[config.mk]
export PLATFORM = ihp-sg13g2
export DESIGN_NAME = move_checker_dir_step
export DESIGN_NICKNAME = d
export VERILOG_FILES = /design/src/rtl/move_checker_pkg.sv /design/src/rtl/move_checker_dir_step.sv
export SDC_FILE = /design/constraint.sdc
export NUM_CORES = 1
export LEC_CHECK = 0
export ABC_AREA = 1
export BUFFER_PORTS_ARGS = -buffer_cell sg13g2_buf_2
export CORE_AREA = 20 20 83 86
export DETAILED_ROUTE_END_ITERATION = 8
export DIE_AREA = 0 0 103 106
export SLEW_MARGIN = 10
export SYNTH_ARGS = -nofsm -noshare
export SYNTH_HDL_FRONTEND = slang
export SYNTH_SLANG_ARGS = --single-unit
[constraint.sdc]
create_clock -name vclk -period 0.8
set_input_delay 0.04 -clock vclk [all_inputs]
set_output_delay 0.04 -clock vclk [all_outputs]
set_load 0.02 [all_outputs]
[src/rtl/move_checker_pkg.sv]
// Shared board encoding, direction deltas and FSM states for the move checker.
// Addresses follow the row-major layout addr = y*BOARD_DIM + x.
package move_checker_pkg;

  localparam int BOARD_DIM = 8;
  localparam int ADDR_W    = 6;

  localparam logic [1:0] EMPTY = 2'b00;
  localparam logic [1:0] BLACK = 2'b01;
  localparam logic [1:0] WHITE = 2'b10;

  localparam logic [2:0] DIR_N  = 3'd0;
  localparam logic [2:0] DIR_NW = 3'd7;

  // Index order N, NE, E, SE, S, SW, W, NW; north is decreasing y.
  localparam logic signed [3:0] DX [8] = '{4'sd0, 4'sd1, 4'sd1, 4'sd1, 4'sd0, -4'sd1, -4'sd1, -4'sd1};
  localparam logic signed [3:0] DY [8] = '{-4'sd1, -4'sd1, 4'sd0, 4'sd1, 4'sd1, 4'sd1, 4'sd0, -4'sd1};

  typedef enum logic [3:0] {
    S_IDLE, S_C_CUR, S_C_CUR_EV, S_C_REQ, S_C_EVAL, S_F_DIR, S_F_REQ, S_F_EVAL, S_DONE
  } state_e;

  function automatic logic [ADDR_W-1:0] cell_addr(input logic [2:0] x, input logic [2:0] y);
    return ADDR_W'(int'(y) * BOARD_DIM + int'(x));
  endfunction

  function automatic logic [2:0] lowest_set(input logic [7:0] m);
    logic [2:0] idx;
    idx = 3'd0;
    for (int i = 7; i >= 0; i--) begin
      if (m[i]) idx = 3'(i);
    end
    return idx;
  endfunction

endpackage

[src/rtl/move_checker_dir_step.sv]
// One step from (x,y) along a direction; shared by the check and flip walks.
module move_checker_dir_step
  import move_checker_pkg::*;
(
  input  logic [2:0]        x_i,
  input  logic [2:0]        y_i,
  input  logic [2:0]        dir_i,
  output logic [2:0]        nx_o,
  output logic [2:0]        ny_o,
  output logic              in_bounds_o,
  output logic [ADDR_W-1:0] addr_o
);

  logic signed [3:0] sx, sy;

  // Stepping past 7 wraps to -8, which the sign test rejects as well.
  assign sx = $signed({1'b0, x_i}) + DX[dir_i];
  assign sy = $signed({1'b0, y_i}) + DY[dir_i];

  assign in_bounds_o = (int'(sx) >= 0) && (int'(sx) < BOARD_DIM) &&
                       (int'(sy) >= 0) && (int'(sy) < BOARD_DIM);
  assign nx_o   = sx[2:0];
  assign ny_o   = sy[2:0];
  assign addr_o = cell_addr(nx_o, ny_o);

endmodule

==> out/metrics.csv <==
stage,metric,value,unit
logic_synthesis,largest family of logic cells by synthesized area,simple AND/OR/NAND/NOR gates,
hold_path,Hold WC Path Type,primary input to output pin,
die,TAP cells,0,
layout,clock buffer count,0,
logic_synthesis,Syn. warnings,0,
drt,initial DRC count,25,
critical_path,CP Cell Sequence,buf_16 > nand2_1 > nand2_1 > nand2_2 > nand2_2 > nor2b_2 > xnor2_1 > buf_2,
flow_run,total of max-cap violations,0,
place,IO Port Bufs,22,
die,I/O Pins,22,
timing,setup_tns,0,ps
drt,Routed Antenna Nets,0,
layout,share of cells above drive strength 1,0.464,
global_routing,antenna violations before repair,0,
timing,Tmin final,742,ps
pwr,sw power,0.149,mW
pwr,sequential cell power,0,mW
place,dpl cells,66,
layout,Final nets,80,
die,Die X,103,um
global_routing,GR Layer Usage Metal3,0.0270,
logic_synthesis,compound-gate portion of the synthesized area,0.124,
layout,fillers,289,
timing,Final Slew Violations,0,
critical_path,"Slowest-stage cell, CP",buf_2,
die,Core Footprint,3770,um^2
pwr,Logic pwr share,0.999,
critical_path,startpoint types,primary input,
die,die height,106,um
drt,DR vias/cell,4.71,
global_routing,first-pass GRT wire length,2.15,mm
place,hpwl dp,1.27,mm
timing,Slew headroom,0.939,
timing,pins over their fanout limit,0,
global_routing,vias in the first global route,341,
pwr,combinational logic power,0.274,mW
pwr,P_int,0.125,mW
critical_path,worst-path maximum fanout,5,
global_routing,GR Util Metal2,0.0437,
logic_synthesis,register area share after synthesis,0,
logic_synthesis,proportion of synthesized area in mux cells,0,
pwr,Power Total,0.274,mW
critical_path,crit path DAT,700,ps
logic_synthesis,Synth Area per Inst,8.92,um^2
logic_synthesis,Simple-Gate Fraction of Synth Area,0.411,
drt,total wire length,1.49,mm
critical_path,Crit path largest cell delay,130,ps
layout,Reg area,0,um^2
global_routing,GR Layer Usage Metal4,0,
global_routing,largest net degree at the start of global routing,6,
timing,worst setup slack after layout,57.6,ps
drt,Avg WL per Cell,21.6,um
clocking,count of hold-fix buffers inserted at cts,0,
global_routing,Tot GR Track Use,0.0171,
timing,fmax,1.35,GHz
drt,DR vias,325,
drt,DRT Pass-1 Iters,4,
global_routing,grt total ovfl,0,
timing,final period utilization,0.928,
layout,Area Growth Syn to Fin,68.5,%
layout,Final Util,0.195,
die,die area,10900,um^2
timing,measured slew at the worst slew-check pin,153,ps
logic_synthesis,XOR/XNOR share of the synthesized area,0.266,
layout,Non-Filler Instances,69,
global_routing,gr busiest metal,Metal2,
pwr,pwr dens,372,nW/um^2
timing,final hold vios,0,
place,pre-CTS WS,-39.1,ps
logic_synthesis,Post-Synthesis Cells,49,
run_status,status,completed,
die,Initial Utilization,0.116,
drt,DRC viols,0,
logic_synthesis,Mapped Nets,58,
pwr,Reg power frac,0,
logic_synthesis,synthesized cell area,437,um^2
die,Row Count,16,
layout,ant diodes,0,
logic_synthesis,Unique masters post-synth,12,
pwr,Peak VDD IR,1.12,mV
critical_path,WP data required,760,ps
place,GP Congestion,0.527,
timing,RSZ-0062 raised after global routing,yes,
pwr,Top Consumer,combinational cells,
critical_path,CP Capture Type,output pin,
pwr,leak pwr,192,nW
critical_path,WS Path Type,primary input to output pin,
pwr,Sw Ratio,0.545,
layout,seq_cells,0,
timing,Final Setup Violations,0,
final timing paths:
check / start / to / depth (start not counted)
worst min-delay path: y_i[0] / ny_o[0] / 3
worst max-delay path: dir_i[2] / ny_o[1] / 8
synth_stat cells, drive strengths merged:
cell / n / area (um^2)
nand2: 11 / 79.8
inv: 8 / 43.5
buf: 6 / 43.5
xnor2: 6 / 87.1
a21oi: 5 / 45.4
nor2b: 5 / 52.6
nor2: 3 / 25.4
nand4: 2 / 21.8
xor2: 2 / 29.0
o21ai: 1 / 9.07
cell usage in the layout, fill, tap and decap left out, types with 2 or more instances in the layout:
cell      n
a21oi_1   4
buf_1     4
buf_16    2
buf_2    19
inv_1     8
nand2_1   8
nand2_2   3
nand4_1   2
nor2_2    2
nor2b_2   4
xnor2_1   6
xor2_1    2
cell type report:
type | count | area, um^2 | area share
inverter | 8 | 43.5 | 0.0591
multi-input combinational | 35 | 377 | 0.512
timing repair buffer | 26 | 316 | 0.429
power groups by stage:
stage                     combinational, mW  sequential, mW  clock (mW)
after detailed placement              0.247               0           0
after global placement                0.243               0           0
after global routing                  0.296               0           0
after floorplan                       0.153               0           0
after CTS                             0.265               0           0
metrics by stage:
step	area, um^2	hold slack (ps)
floorplan	437	205
global placement	601	308
detailed placement	601	315
CTS	680	318
global route	737	336
finish	737	322
kinds of logic after synthesis:
| logic type | Yosys count |
|---|---|
| AO/OA/AOI/OAI | 6 |
| AND/OR/NAND/NOR | 21 |
| buffers and inverters | 14 |
| XOR/XNOR | 8 |
critical path: cells and delay by family:
kind,cells,cell delay [ps]
buf+inv,2,180
simple gates,5,370
xor+xnor,1,110
routing by layer:
metal / vias to the layer above / routed length, um
Metal5: - / 0
Metal4: 0 / 12
Metal3: 4 / 692
Metal2: 136 / 783
Metal1: 185 / -
repair_timing:
action	CTS	global route
pin swaps	3	7
setup endpoints to repair	6	9
gates resized for setup	5	7
setup buffers	4	0
cloned	0	0
Power figures use the tool's default switching activity.
